$ cat config.mk
export PLATFORM = asap7
export DESIGN_NAME = score_level_tracker
export DESIGN_NICKNAME = d
export VERILOG_FILES = /design/src/rtl/score_level_tracker.sv
export SDC_FILE = /design/constraint.sdc
export NUM_CORES = 1
export LEC_CHECK = 0
export BUFFER_PORTS_ARGS = -buffer_cell BUFx2_ASAP7_75t_R
export CORE_MARGIN = 1
export CORE_UTILIZATION = 35
export CORNER = BC
export DETAILED_ROUTE_END_ITERATION = 7
export SETUP_SLACK_MARGIN = 15.0
export SLEW_MARGIN = 20
export SYNTH_ARGS = -nofsm -noshare
export SYNTH_HDL_FRONTEND = slang
export SYNTH_SLANG_ARGS = --single-unit
$ cat constraint.sdc
# times in ps, capacitances in fF
create_clock -name clk -period 220 [get_ports clk]
set_input_delay 44 -clock clk [delete_from_list [all_inputs] [get_ports clk]]
set_output_delay 44 -clock clk [all_outputs]
set_load 1 [all_outputs]
$ cat src/rtl/score_level_tracker.sv
// score_level_tracker: saturating BCD score, level progression, high score and
// the RUN/PAUSED/ADJUST/OVER game state machine for the obstacle game.
//
// Ports:
//   clk        system clock
//   rst        asynchronous active-low reset
//   tick       one-cycle pulse, one obstacle cleared
//   pause_btn  one-cycle pulse, toggle pause
//   adj        level-adjust mode request (level-sensitive)
//   lvl_sel    requested start level, binary
//   game_over  one-cycle pulse, collision
//   start      one-cycle pulse, new game after game over
//   score_bcd  score, packed BCD, digit 0 in LSBs
//   level_bin  current level, binary
//   level_bcd  current level as two BCD digits (decoded from level register)
//   hi_bcd     high score, packed BCD
//   paused     high in PAUSED or ADJUST
//   over       high in OVER
//   level_up   one-cycle pulse on level advance
//   new_high   high in OVER when the last game beat the high score
module score_level_tracker #(
  parameter int unsigned SCORE_DIGITS  = 4,
  parameter int unsigned MAX_LEVEL     = 15,
  parameter int unsigned PTS_PER_LEVEL = 10,
  // Derived width of binary level fields; leave at default.
  parameter int unsigned LW            = $clog2(MAX_LEVEL + 1)
) (
  input  logic                      clk,
  input  logic                      rst,
  input  logic                      tick,
  input  logic                      pause_btn,
  input  logic                      adj,
  input  logic [LW-1:0]             lvl_sel,
  input  logic                      game_over,
  input  logic                      start,
  output logic [4*SCORE_DIGITS-1:0] score_bcd,
  output logic [LW-1:0]             level_bin,
  output logic [7:0]                level_bcd,
  output logic [4*SCORE_DIGITS-1:0] hi_bcd,
  output logic                      paused,
  output logic                      over,
  output logic                      level_up,
  output logic                      new_high
);

  localparam int unsigned SW = 4 * SCORE_DIGITS;
  localparam int unsigned PW = (PTS_PER_LEVEL > 1) ? $clog2(PTS_PER_LEVEL) : 1;

  localparam logic [LW-1:0] LVL_MAX  = LW'(MAX_LEVEL);
  localparam logic [LW-1:0] LVL_ONE  = LW'(1);
  localparam logic [PW-1:0] PTS_LAST = PW'(PTS_PER_LEVEL - 1);

  typedef enum logic [1:0] {
    RUN    = 2'd0,
    PAUSED = 2'd1,
    ADJUST = 2'd2,
    OVER   = 2'd3
  } state_t;

  state_t        state, state_n;
  logic [SW-1:0] score, score_n;
  logic [SW-1:0] hi, hi_n;
  logic [LW-1:0] level, level_n;
  logic [PW-1:0] pts, pts_n;
  logic          paused_n, over_n, level_up_n, new_high_n;

  logic [SW-1:0] score_inc;
  logic [PW-1:0] pts_inc;
  logic          pts_wrap;
  logic [7:0]    lvl8;

  // Decimal increment with ripple carry; all-nines saturates instead of wrapping.
  function automatic logic [SW-1:0] bcd_inc(input logic [SW-1:0] v);
    logic [SW-1:0] r;
    logic          carry;
    r     = v;
    carry = 1'b1;
    for (int i = 0; i < int'(SCORE_DIGITS); i++) begin
      if (carry) begin
        if (v[4*i +: 4] == 4'd9) begin
          r[4*i +: 4] = 4'd0;
        end else begin
          r[4*i +: 4] = v[4*i +: 4] + 4'd1;
          carry       = 1'b0;
        end
      end
    end
    if (carry) r = v;
    return r;
  endfunction

  // Clamp a requested level into 1..MAX_LEVEL.
  function automatic logic [LW-1:0] lvl_clamp(input logic [LW-1:0] v);
    logic [LW-1:0] r;
    if (v == '0)          r = LVL_ONE;
    else if (v > LVL_MAX) r = LVL_MAX;
    else                  r = v;
    return r;
  endfunction

  // Tick arithmetic shared by the RUN branch.
  always_comb begin
    score_inc = bcd_inc(score);
    pts_wrap  = (pts == PTS_LAST);
    pts_inc   = pts_wrap ? '0 : pts + PW'(1);
  end

  // Next-state and next-output logic.
  always_comb begin
    state_n    = state;
    score_n    = score;
    hi_n       = hi;
    level_n    = level;
    pts_n      = pts;
    new_high_n = new_high;
    level_up_n = 1'b0;

    case (state)
      RUN: begin
        if (game_over) begin
          state_n = OVER;
          if (score > hi) begin
            hi_n       = score;
            new_high_n = 1'b1;
          end
        end else begin
          if (tick) begin
            score_n = score_inc;
            pts_n   = pts_inc;
            if (pts_wrap && (level < LVL_MAX)) begin
              level_n    = level + LW'(1);
              level_up_n = 1'b1;
            end
          end
          if (pause_btn) state_n = PAUSED;
        end
      end

      PAUSED: begin
        if (game_over) begin
          state_n = OVER;
          if (score > hi) begin
            hi_n       = score;
            new_high_n = 1'b1;
          end
        end else if (adj) begin
          state_n = ADJUST;
        end else if (pause_btn) begin
          state_n = RUN;
        end
      end

      ADJUST: begin
        // Load only while adj is still high, so the falling-edge sample is dropped.
        if (adj) begin
          level_n = lvl_clamp(lvl_sel);
          score_n = '0;
          pts_n   = '0;
        end else begin
          state_n = PAUSED;
        end
      end

      OVER: begin
        if (start) begin
          score_n    = '0;
          level_n    = LVL_ONE;
          pts_n      = '0;
          new_high_n = 1'b0;
          state_n    = PAUSED;
        end
      end

      default: state_n = RUN;
    endcase

    paused_n = (state_n == PAUSED) || (state_n == ADJUST);
    over_n   = (state_n == OVER);
  end

  // State and output registers.
  always_ff @(posedge clk or negedge rst) begin
    if (!rst) begin
      state    <= RUN;
      score    <= '0;
      hi       <= '0;
      level    <= LVL_ONE;
      pts      <= '0;
      paused   <= 1'b0;
      over     <= 1'b0;
      level_up <= 1'b0;
      new_high <= 1'b0;
    end else begin
      state    <= state_n;
      score    <= score_n;
      hi       <= hi_n;
      level    <= level_n;
      pts      <= pts_n;
      paused   <= paused_n;
      over     <= over_n;
      level_up <= level_up_n;
      new_high <= new_high_n;
    end
  end

  assign score_bcd = score;
  assign hi_bcd    = hi;
  assign level_bin = level;

  // Two-digit decimal view of the level register for the display mux.
  always_comb begin
    lvl8      = 8'(level);
    level_bcd = {4'(lvl8 / 8'd10), 4'(lvl8 % 8'd10)};
  end

endmodule

==> results.sh, run 1 <==
export IMPL_status="complete, but fails checks"
export IMPL_violations="negative setup slack"
export IMPL_wl_per_cell_um=1.73
export IMPL_intPower_mw=1.52
export IMPL_synth_cell_types=37
export IMPL_pwr_share_clk_pct=6.6
export IMPL_grt_max_degree=26
export IMPL_synthXorXnorAreaFrac_pct=7.10
export IMPL_seqPwrFrac_pct=23.1
export IMPL_fmax_mhz=4350
export IMPL_ant_nets=0
export IMPL_clockBufferDepth=2
export IMPL_clock_sinks=46
export IMPL_setup_ws_ps=-9.80
export IMPL_yosysWarnings=1
export IMPL_num_vias=3637
export IMPL_netlist_instances=326
export IMPL_synthAdderAreaFrac_pct=0.603
export IMPL_total_power_mw=2.50
export IMPL_place_gp_congestion=0.537
export IMPL_antennaDiodeCount=0
export IMPL_clk_pin_slew_worst_paths_ps=19
export IMPL_finalWorstPathRequiredPeriod_ps=230
export IMPL_vias_per_cell=6.21
export IMPL_cp_start_kind="flip-flop"
export IMPL_period_share_pct=104
export IMPL_max_slew_margin_pct=73.0
export IMPL_place_port_buffers=55
export IMPL_worst_r2r_path_depth=8
export IMPL_grt_pass1_vias=3379
export IMPL_track_usage_pct=7.13
export IMPL_rows=41
export IMPL_tightest_slew_ps=86.4
export IMPL_clk_latency_ps=43
export IMPL_core_um2=123
export IMPL_swShare_pct=39.2
export IMPL_slew_violations=0
export IMPL_synth_comb_area_leader="simple AND/OR/NAND/NOR gates"
export IMPL_overflow=0
export IMPL_h_tree_depth=2
export IMPL_synth_area_um2=43.5
export IMPL_cts_tree="built"
export IMPL_power_leakage_nw=35.3
export IMPL_firstDrtPassIters=5
export IMPL_finalSetupViolCount=28
export IMPL_holdBufCountCts=0
export IMPL_die_x_um=13.2
export IMPL_netlist_top_cell_by_area="DFFASRHQNx1"
export IMPL_hold_violations=0
export IMPL_area_delta_synth_final_pct=37.4
export IMPL_synth_top_cells_by_area="DFFASRHQNx1 (40%), OA21x2 (6.8%), OR3x1 (5.8%)"
export IMPL_synth_compound_area_share_pct=18.0
export IMPL_num_nets_final=515
export IMPL_end_kind="flip-flop"
export IMPL_routed_wl_um=1010
export IMPL_worstPathMaxFanout=8
export IMPL_power_density_nw_per_um2=41800
export IMPL_pwr_share_comb_pct=70.4
export IMPL_synth_top_area_share_pct=40.1
export IMPL_crit_type="reg -> reg"
export IMPL_rsz0062_at_grt="true"
export IMPL_synth_simple_area_share_pct=24.4
export IMPL_postSynthAreaPerCell_um2=0.134
export IMPL_nFillCells=683
export IMPL_drc=0
export IMPL_initial_core_util_pct=35.3
export IMPL_cts_root_buf="BUFx4"
export IMPL_final_common_cell="BUFx3"
export IMPL_hp_class="in -> async"
export IMPL_grt_first_pass_wirelength_um=1620
export IMPL_mostFrequentLayoutCells="BUFx3 (78), BUFx2 (56), DFFASRHQNx1 (46), TIEHIx1 (46), INVx1 (33)"
export IMPL_r2r_setup_slack_ps=-10
export IMPL_synth_seq_area_share_pct=40.1
export IMPL_arrival_ps=260
export IMPL_switchingPower_mw=0.979
export IMPL_finalClockSkew_ps=2.60
export IMPL_worst_hold_slack_ps=10.8
export IMPL_dpl_hpwl_um=770
export IMPL_maxCapViolations=0
export IMPL_pin_count=59
export IMPL_die_y_um=13.2
export IMPL_drtIter0Drc=72
export IMPL_dieArea_um2=173
export IMPL_drive_above_1_share_pct=49.2
export IMPL_vdd_drop_max_mv=20.6
export IMPL_crit_required_ps=250
export IMPL_cts_buffers=5
export IMPL_ys_ff_latch=46
Yosys cell counts (all sizes together):
cell type,number
NAND3,1
OAI21,1
INV,52
AO21,19
AO22,4
AOI22,4
OA211,5
AND3,16
XOR2,7
XNOR2,12
MAJ,2
OR4,12
NAND2,18
OR3,29
NOR2,12
TIELO,1
AO221,5
OR2,3
AND5,3
OA22,1
AOI21,3
AND2,13
TIEHI,1
BUF,20
DFFASRHQN,46
OA222,1
OA21,29
AND4,6
state kept, by name, indices dropped and copies added, names as in the netlist:
signal     flops
pts            4
paused         1
new_high       1
over           1
score_bcd     16
hi_bcd        16
level_up       1
level_bin      4
state          2
power groups by stage:
stage	logic, mW	clock network [mW]	registers [mW]
floorplan	1.09	0	0.583
detailed placement	1.53	0	0.589
CTS	1.73	0.169	0.576
global route	1.84	0.176	0.585
finish	1.76	0.165	0.577
global placement	1.52	0	0.588
routing by layer:
metal  track usage (%)  up-vias  wire (µm)
M4                2.07       32         77
M2                16.0     2003        400
M5                1.46        0         20
M3                15.1      205        513
M7                   0        -          0
M1                   -     1397          -
M6                   0        0          0
cell families after synthesis:
group	Yosys count
AO/OA/AOI/OAI	72
other	2
flip-flops	46
adder cells (fa/ha/maj)	2
buffers and inverters	72
XOR/XNOR	19
AND/OR/NAND/NOR	113
area by class of cell:
class                           instances  area (µm²)  area share [%]
Inverter                               52        2.61            4.36
Tie cell                               49        2.14            3.58
Tap cell                               82        2.39            4.00
Multi-Input combinational cell        207        22.2            37.1
Timing Repair Buffer                  143        12.4            20.7
Sequential cell                        46        17.4            29.2
Clock buffer                            7       0.656            1.10
per-stage QoR:
step	setup TNS (ps)	cell area, µm²	std cells	util (%)	setup WS [ps]
finish	-169	59.8	586	48.6	-9.80
global placement	-198	56.1	555	45.6	-10.4
detailed placement	-243	56.1	555	45.6	-12.3
floorplan	-72.4	45.9	373	-	-7.43
CTS	-149	59.0	579	47.9	-8.46
global route	-337	59.8	586	48.6	-14.9
repair_timing:
action                                 4_1_cts  5_1_grt
endpoints found under the hold margin        0        0
setup endpoints to repair                   41       45
gates cloned                                 3        0
pin swaps                                   35       17
resized for setup                           24        8
setup buffers                               14        7
worst max-delay path: stages (launching register included):
cell and delay [ps]:
DFFASRHQNx1 50, XOR2x2 22, OR4x1 29, OR4x1 30
OAI21x1 10, AO21x2 24, BUFx6f 19, OR3x1 13
OA21x2 15
path summary, 6_finish.rpt:
kind	start	to
hold reg to reg	new_high	new_high
min in group clk	lvl_sel[3]	level_bin[3]
max in group asynchronous	rst	score_bcd[15]
setup / recovery	hi_bcd[14]	hi_bcd[9]
hold / removal	rst	hi_bcd[3]
setup reg to reg	hi_bcd[14]	hi_bcd[9]
Note: power is estimated with default switching activity, not from simulation.
==> inputs of run 2 (changes only) <==
MAX_ROUTING_LAYER = M5   (was not set)
==> run 2 against run 1 <==
  * The run still ends with negative setup slack unresolved
  * Clock-buffer cell count stayed put
  * Setup slack improved by 1.9 ps
  * Via count decreased by 1.1%
  * Critical endpoint is now hi_bcd[15]
==> results.sh, run 2 (synthesized netlist as in run 1, its figures left out) <==
export IMPL_h_tree_depth=2
export IMPL_slew_violations=0
export IMPL_worst_r2r_path_depth=8
export IMPL_track_usage_pct=9.11
export IMPL_num_vias=3596
export IMPL_power_leakage_nw=36.5
export IMPL_finalWorstPathRequiredPeriod_ps=228
export IMPL_end_kind="flip-flop"
export IMPL_antennaDiodeCount=0
export IMPL_layout_cells_non_filler=594
export IMPL_finalClockSkew_ps=2.58
export IMPL_cts_tree="built"
export IMPL_clk_latency_ps=43
export IMPL_hold_violations=0
export IMPL_grt_first_pass_wirelength_um=1580
export IMPL_mostFrequentLayoutCells="BUFx3 (84), BUFx2 (53), DFFASRHQNx1 (46), TIEHIx1 (46), INVx1 (34)"
export IMPL_maxCapViolations=0
export IMPL_core_um2=123
export IMPL_grt_max_degree=26
export IMPL_wl_per_cell_um=1.69
export IMPL_die_y_um=13.2
export IMPL_drc=0
export IMPL_arrival_ps=259
export IMPL_final_area_um2=60.9
export IMPL_rows=41
export IMPL_dp_cells=555
export IMPL_die_x_um=13.2
export IMPL_grt_pass1_vias=3331
export IMPL_total_power_mw=2.59
export IMPL_hp_class="in -> async"
export IMPL_violations="negative setup slack"
export IMPL_routed_wl_um=1010
export IMPL_crit_type="reg -> reg"
export IMPL_place_gp_congestion=0.593
export IMPL_clk_pin_slew_worst_paths_ps=21
export IMPL_nFillCells=675
export IMPL_cts_buffers=5
export IMPL_place_port_buffers=55
export IMPL_pin_count=59
export IMPL_period_share_pct=104
export IMPL_drive_above_1_share_pct=50.0
export IMPL_holdBufCountCts=0
export IMPL_rr_endpoint="hi_bcd[15]"
export IMPL_final_common_cell="BUFx3"
export IMPL_clockBufferDepth=2
export IMPL_setup_ws_ps=-7.92
export IMPL_cts_root_buf="BUFx4"
export IMPL_max_slew_margin_pct=72.7
export IMPL_tightest_slew_ps=87.4
export IMPL_fin_tns_setup_ps=-146
export IMPL_r2r_setup_slack_ps=-8
export IMPL_dpl_hpwl_um=775
export IMPL_ant_nets=0
export IMPL_vias_per_cell=6.05
export IMPL_dieArea_um2=173
export IMPL_fmax_mhz=4390
export IMPL_overflow=0
export IMPL_initial_core_util_pct=35.3
export IMPL_status="complete, but fails checks"
export IMPL_drtIter0Drc=58
export IMPL_crit_required_ps=251
export IMPL_vdd_drop_max_mv=21.7
export IMPL_rsz0062_at_grt="true"
export IMPL_firstDrtPassIters=4
export IMPL_num_nets_final=522
export IMPL_clock_sinks=46
export IMPL_place_area_um2=56.1
export IMPL_area_delta_synth_final_pct=40.0
export IMPL_timing_rr_start="score_bcd[6]"
export IMPL_power_density_nw_per_um2=42600
export IMPL_worstPathMaxFanout=6
export IMPL_dp_slack_ps=-13.8
export IMPL_cp_start_kind="flip-flop"
export IMPL_fin_util_pct=49.5
export IMPL_finalSetupViolCount=27
export IMPL_worst_hold_slack_ps=8.91
[run 2: changes by cell type in the layout (fill, tap and decap cells not counted), sizes merged]
cell  change
INV       +1
BUF       +7
[run 2: worst max path at each step]
| stage | startpoint | to | slack (ps) | cells after the start |
|---|---|---|---|---|
| final | score_bcd[6] | hi_bcd[15] | -8 | 8 |
| after global routing | state[0] | score_bcd[15] | -12 | 8 |
| after CTS | score_bcd[7] | score_bcd[3] | -6 | 9 |
| after detailed placement | state[0] | score_bcd[6] | -14 | 7 |
| after global placement | score_bcd[7] | hi_bcd[15] | -10 | 8 |
| after floorplan | score_bcd[7] | score_bcd[15] | -7 | 8 |
[run 2: layer usage]
metal | up-vias | wire [µm] | global-route usage (%)
M5 | 0 | 20 | 1.51
M2 | 1984 | 416 | 16.1
M6 | 0 | 0 | -
M7 | - | 0 | -
M4 | 32 | 57 | 1.68
M3 | 166 | 512 | 14.6
M1 | 1414 | - | -
[run 2: final cells by class]
| type | count | area, µm² | area share [%] |
|---|---|---|---|
| Tie cell | 49 | 2.14 | 3.52 |
| Clock buffer | 7 | 0.977 | 1.60 |
| Tap cell | 82 | 2.39 | 3.93 |
| Multi-Input combinational cell | 207 | 22.3 | 36.5 |
| Sequential cell | 46 | 17.4 | 28.6 |
| Inverter | 52 | 2.58 | 4.24 |
| Clock inverter | 1 | 0.0729 | 0.120 |
| Timing Repair Buffer | 150 | 13.0 | 21.4 |
[run 2: critical path, stage by stage, from the launching register on]
cell         delay [ps]
DFFASRHQNx1          51
XNOR2x1              19
OA211x2              32
NAND2x1              11
AO221x1              16
AND4x2               37
BUFx6f               19
OR3x1                13
OA21x2               15
[run 2: what timing repair did]
item                       CTS  global route
gates cloned                 1             2
setup buffers               18            10
pin swaps                   27            21
resized for setup           18            13
setup endpoints to repair   43            45
[run 2: report_power, final]
part	switching, mW	total, mW	internal (mW)
Clock	0.109	0.227	0.118
Sequential	0.119	0.576	0.457
Combinational	0.770	1.79	1.02
==> inputs of run 3 (changes only) <==
BUFFER_PORTS_ARGS = -buffer_cell BUFx4_ASAP7_75t_R   (was -buffer_cell BUFx2_ASAP7_75t_R)
CORE_MARGIN = 1.2   (was 1)
==> run 3 against run 2 <==
  * The flow still finishes with violations (negative setup slack)
  * Worst hold slack better by 4.1 ps
  * First-iteration DRC count up 55%
  * Final cell count down 2.5%
  * Register-to-register slack about the same
  * Maximum frequency about the same
  * Utilization up 1.7 points
  * Non-clock buffer count down 12
==> results.sh, run 3 (synthesized netlist as in run 1, its figures left out) <==
export IMPL_clockBufferDepth=2
export IMPL_dpl_hpwl_um=784
export IMPL_seqPwrFrac_pct=22.5
export IMPL_drc=0
export IMPL_r2r_setup_slack_ps=-8
export IMPL_power_density_nw_per_um2=41900
export IMPL_worst_r2r_path_depth=8
export IMPL_intPower_mw=1.59
export IMPL_switchingPower_mw=0.982
export IMPL_drtIter0Drc=90
export IMPL_setup_ws_ps=-8.03
export IMPL_rows=40
export IMPL_clk_pin_slew_worst_paths_ps=20
export IMPL_place_port_buffers=55
export IMPL_slew_violations=0
export IMPL_routed_wl_um=1040
export IMPL_clk_latency_ps=44
export IMPL_cts_root_buf="BUFx4"
export IMPL_arrival_ps=258
export IMPL_cts_tree="built"
export IMPL_total_power_mw=2.57
export IMPL_crit_start="score_bcd[7]"
export IMPL_hold_violations=0
export IMPL_worstPathMaxFanout=8
export IMPL_crit_cells=8
export IMPL_area_delta_synth_final_pct=40.7
export IMPL_cp_start_kind="flip-flop"
export IMPL_mostFrequentLayoutCells="BUFx3 (69), BUFx4 (57), DFFASRHQNx1 (46), TIEHIx1 (46), INVx1 (34)"
export IMPL_initial_core_util_pct=36.4
export IMPL_antennaDiodeCount=0
export IMPL_overflow=0
export IMPL_crit_required_ps=250
export IMPL_firstDrtPassIters=4
export IMPL_rr_endpoint="hi_bcd[14]"
export IMPL_core_um2=120
export IMPL_drive_above_1_share_pct=48.7
export IMPL_violations="negative setup slack"
export IMPL_vdd_drop_max_mv=20.4
export IMPL_dieArea_um2=184
export IMPL_crit_family="compound AO/OA/AOI/OAI gates"
export IMPL_grt_first_pass_wirelength_um=1650
export IMPL_swShare_pct=38.3
export IMPL_timing_rr_start="score_bcd[7]"
export IMPL_dp_cells=550
export IMPL_h_tree_depth=2
export IMPL_status="complete, but fails checks"
export IMPL_slowest_stage="DFFASRHQNx1"
export IMPL_crit_buf_inv=1
export IMPL_tightest_slew_ps=89.0
export IMPL_vias_per_cell=6.27
export IMPL_cts_buffers=5
export IMPL_max_slew_margin_pct=72.2
export IMPL_num_nets_final=510
export IMPL_pin_count=59
export IMPL_final_common_cell="BUFx3"
export IMPL_endpoint="hi_bcd[14]"
export IMPL_finalClockSkew_ps=3.23
export IMPL_clock_sinks=46
export IMPL_die_y_um=13.6
export IMPL_wl_per_cell_um=1.79
export IMPL_nFillCells=674
export IMPL_pwr_share_comb_pct=71.0
export IMPL_path_cells="XNOR2x1, OA211x2, NAND2x1, AO221x1, AND4x2, BUFx6f, OR3x1, OA21x2"
export IMPL_place_gp_congestion=0.600
export IMPL_holdBufCountCts=0
export IMPL_slowest_delay_ps=54
export IMPL_power_leakage_nw=37.1
export IMPL_finalWorstPathRequiredPeriod_ps=228
export IMPL_grt_max_degree=47
export IMPL_period_share_pct=104
export IMPL_crit_type="reg -> reg"
export IMPL_maxCapViolations=0
export IMPL_die_x_um=13.6
export IMPL_track_usage_pct=9.08
export IMPL_hp_class="in -> async"
export IMPL_layout_cells_non_filler=579
export IMPL_end_kind="flip-flop"
export IMPL_num_vias=3631
export IMPL_grt_pass1_vias=3429
export IMPL_fmax_mhz=4390
export IMPL_finalSetupViolCount=24
export IMPL_pwr_share_clk_pct=6.5
export IMPL_rsz0062_at_grt="true"
export IMPL_ant_nets=0
[run 3: final cells by class]
type                       count  area (µm²)  share of cell area, %
timing repair buffer         138        13.8                   22.5
inverter                      52        2.62                   4.29
tap                           80        2.33                   3.81
multi-input combinational    207        22.3                   36.4
sequential                    46        17.4                   28.5
tie                           49        2.14                   3.50
clock buffer                   7       0.656                   1.07
[run 3: through the flow]
stage / util [%] / setup WS, ps / setup TNS (ps) / cell area [µm²] / hold slack (ps)
final: 51.2 / -8.03 / -112 / 61.2 / 13.0
after global routing: 51.2 / -11.8 / -232 / 61.2 / 13.4
after CTS: 50.4 / -7.88 / -123 / 60.2 / 15.2
after detailed placement: 48.2 / -10.6 / -171 / 57.6 / 50.8
after global placement: 48.2 / -10.9 / -146 / 57.6 / 51.2
after floorplan: - / -7.43 / -72.4 / 45.9 / 18.2
[run 3: timing repair]
item / in CTS / in global routing
setup endpoints to repair: 41 / 43
pin swaps: 42 / 18
resized for setup: 21 / 10
cloned: 1 / 0
setup buffers: 13 / 8
[run 3: power groups by stage]
stage	Sequential, mW	Clock, mW	Combinational, mW
6_report	0.577	0.166	1.82
5_1_grt	0.588	0.179	1.90
4_1_cts	0.579	0.171	1.78
3_5_place_dp	0.590	0	1.64
3_3_place_gp	0.588	0	1.63
2_1_floorplan	0.583	0	1.09
[run 3: how the worst min path moves through the flow]
stage,from,end,cells past startpoint
detailed placement,new_high,new_high,2
CTS,rst,hi_bcd[2],1
global placement,pts[3],pts[3],2
floorplan,rst,level_bin[0],0
global route,rst,hi_bcd[2],1
finish,rst,hi_bcd[2],1
[run 3: per-layer routing]
| metal | wire length, µm | part of all wire, % | vias up | GRT usage, % |
|---|---|---|---|---|
| M1 | - | - | 1388 | - |
| M2 | 413 | 40 | 2018 | 15.9 |
| M3 | 513 | 50 | 189 | 14.2 |
| M4 | 83 | 8.0 | 36 | 2.03 |
| M5 | 25 | 2.4 | 0 | 1.73 |
| M6 | 0 | 0 | 0 | - |
| M7 | 0 | 0 | - | - |
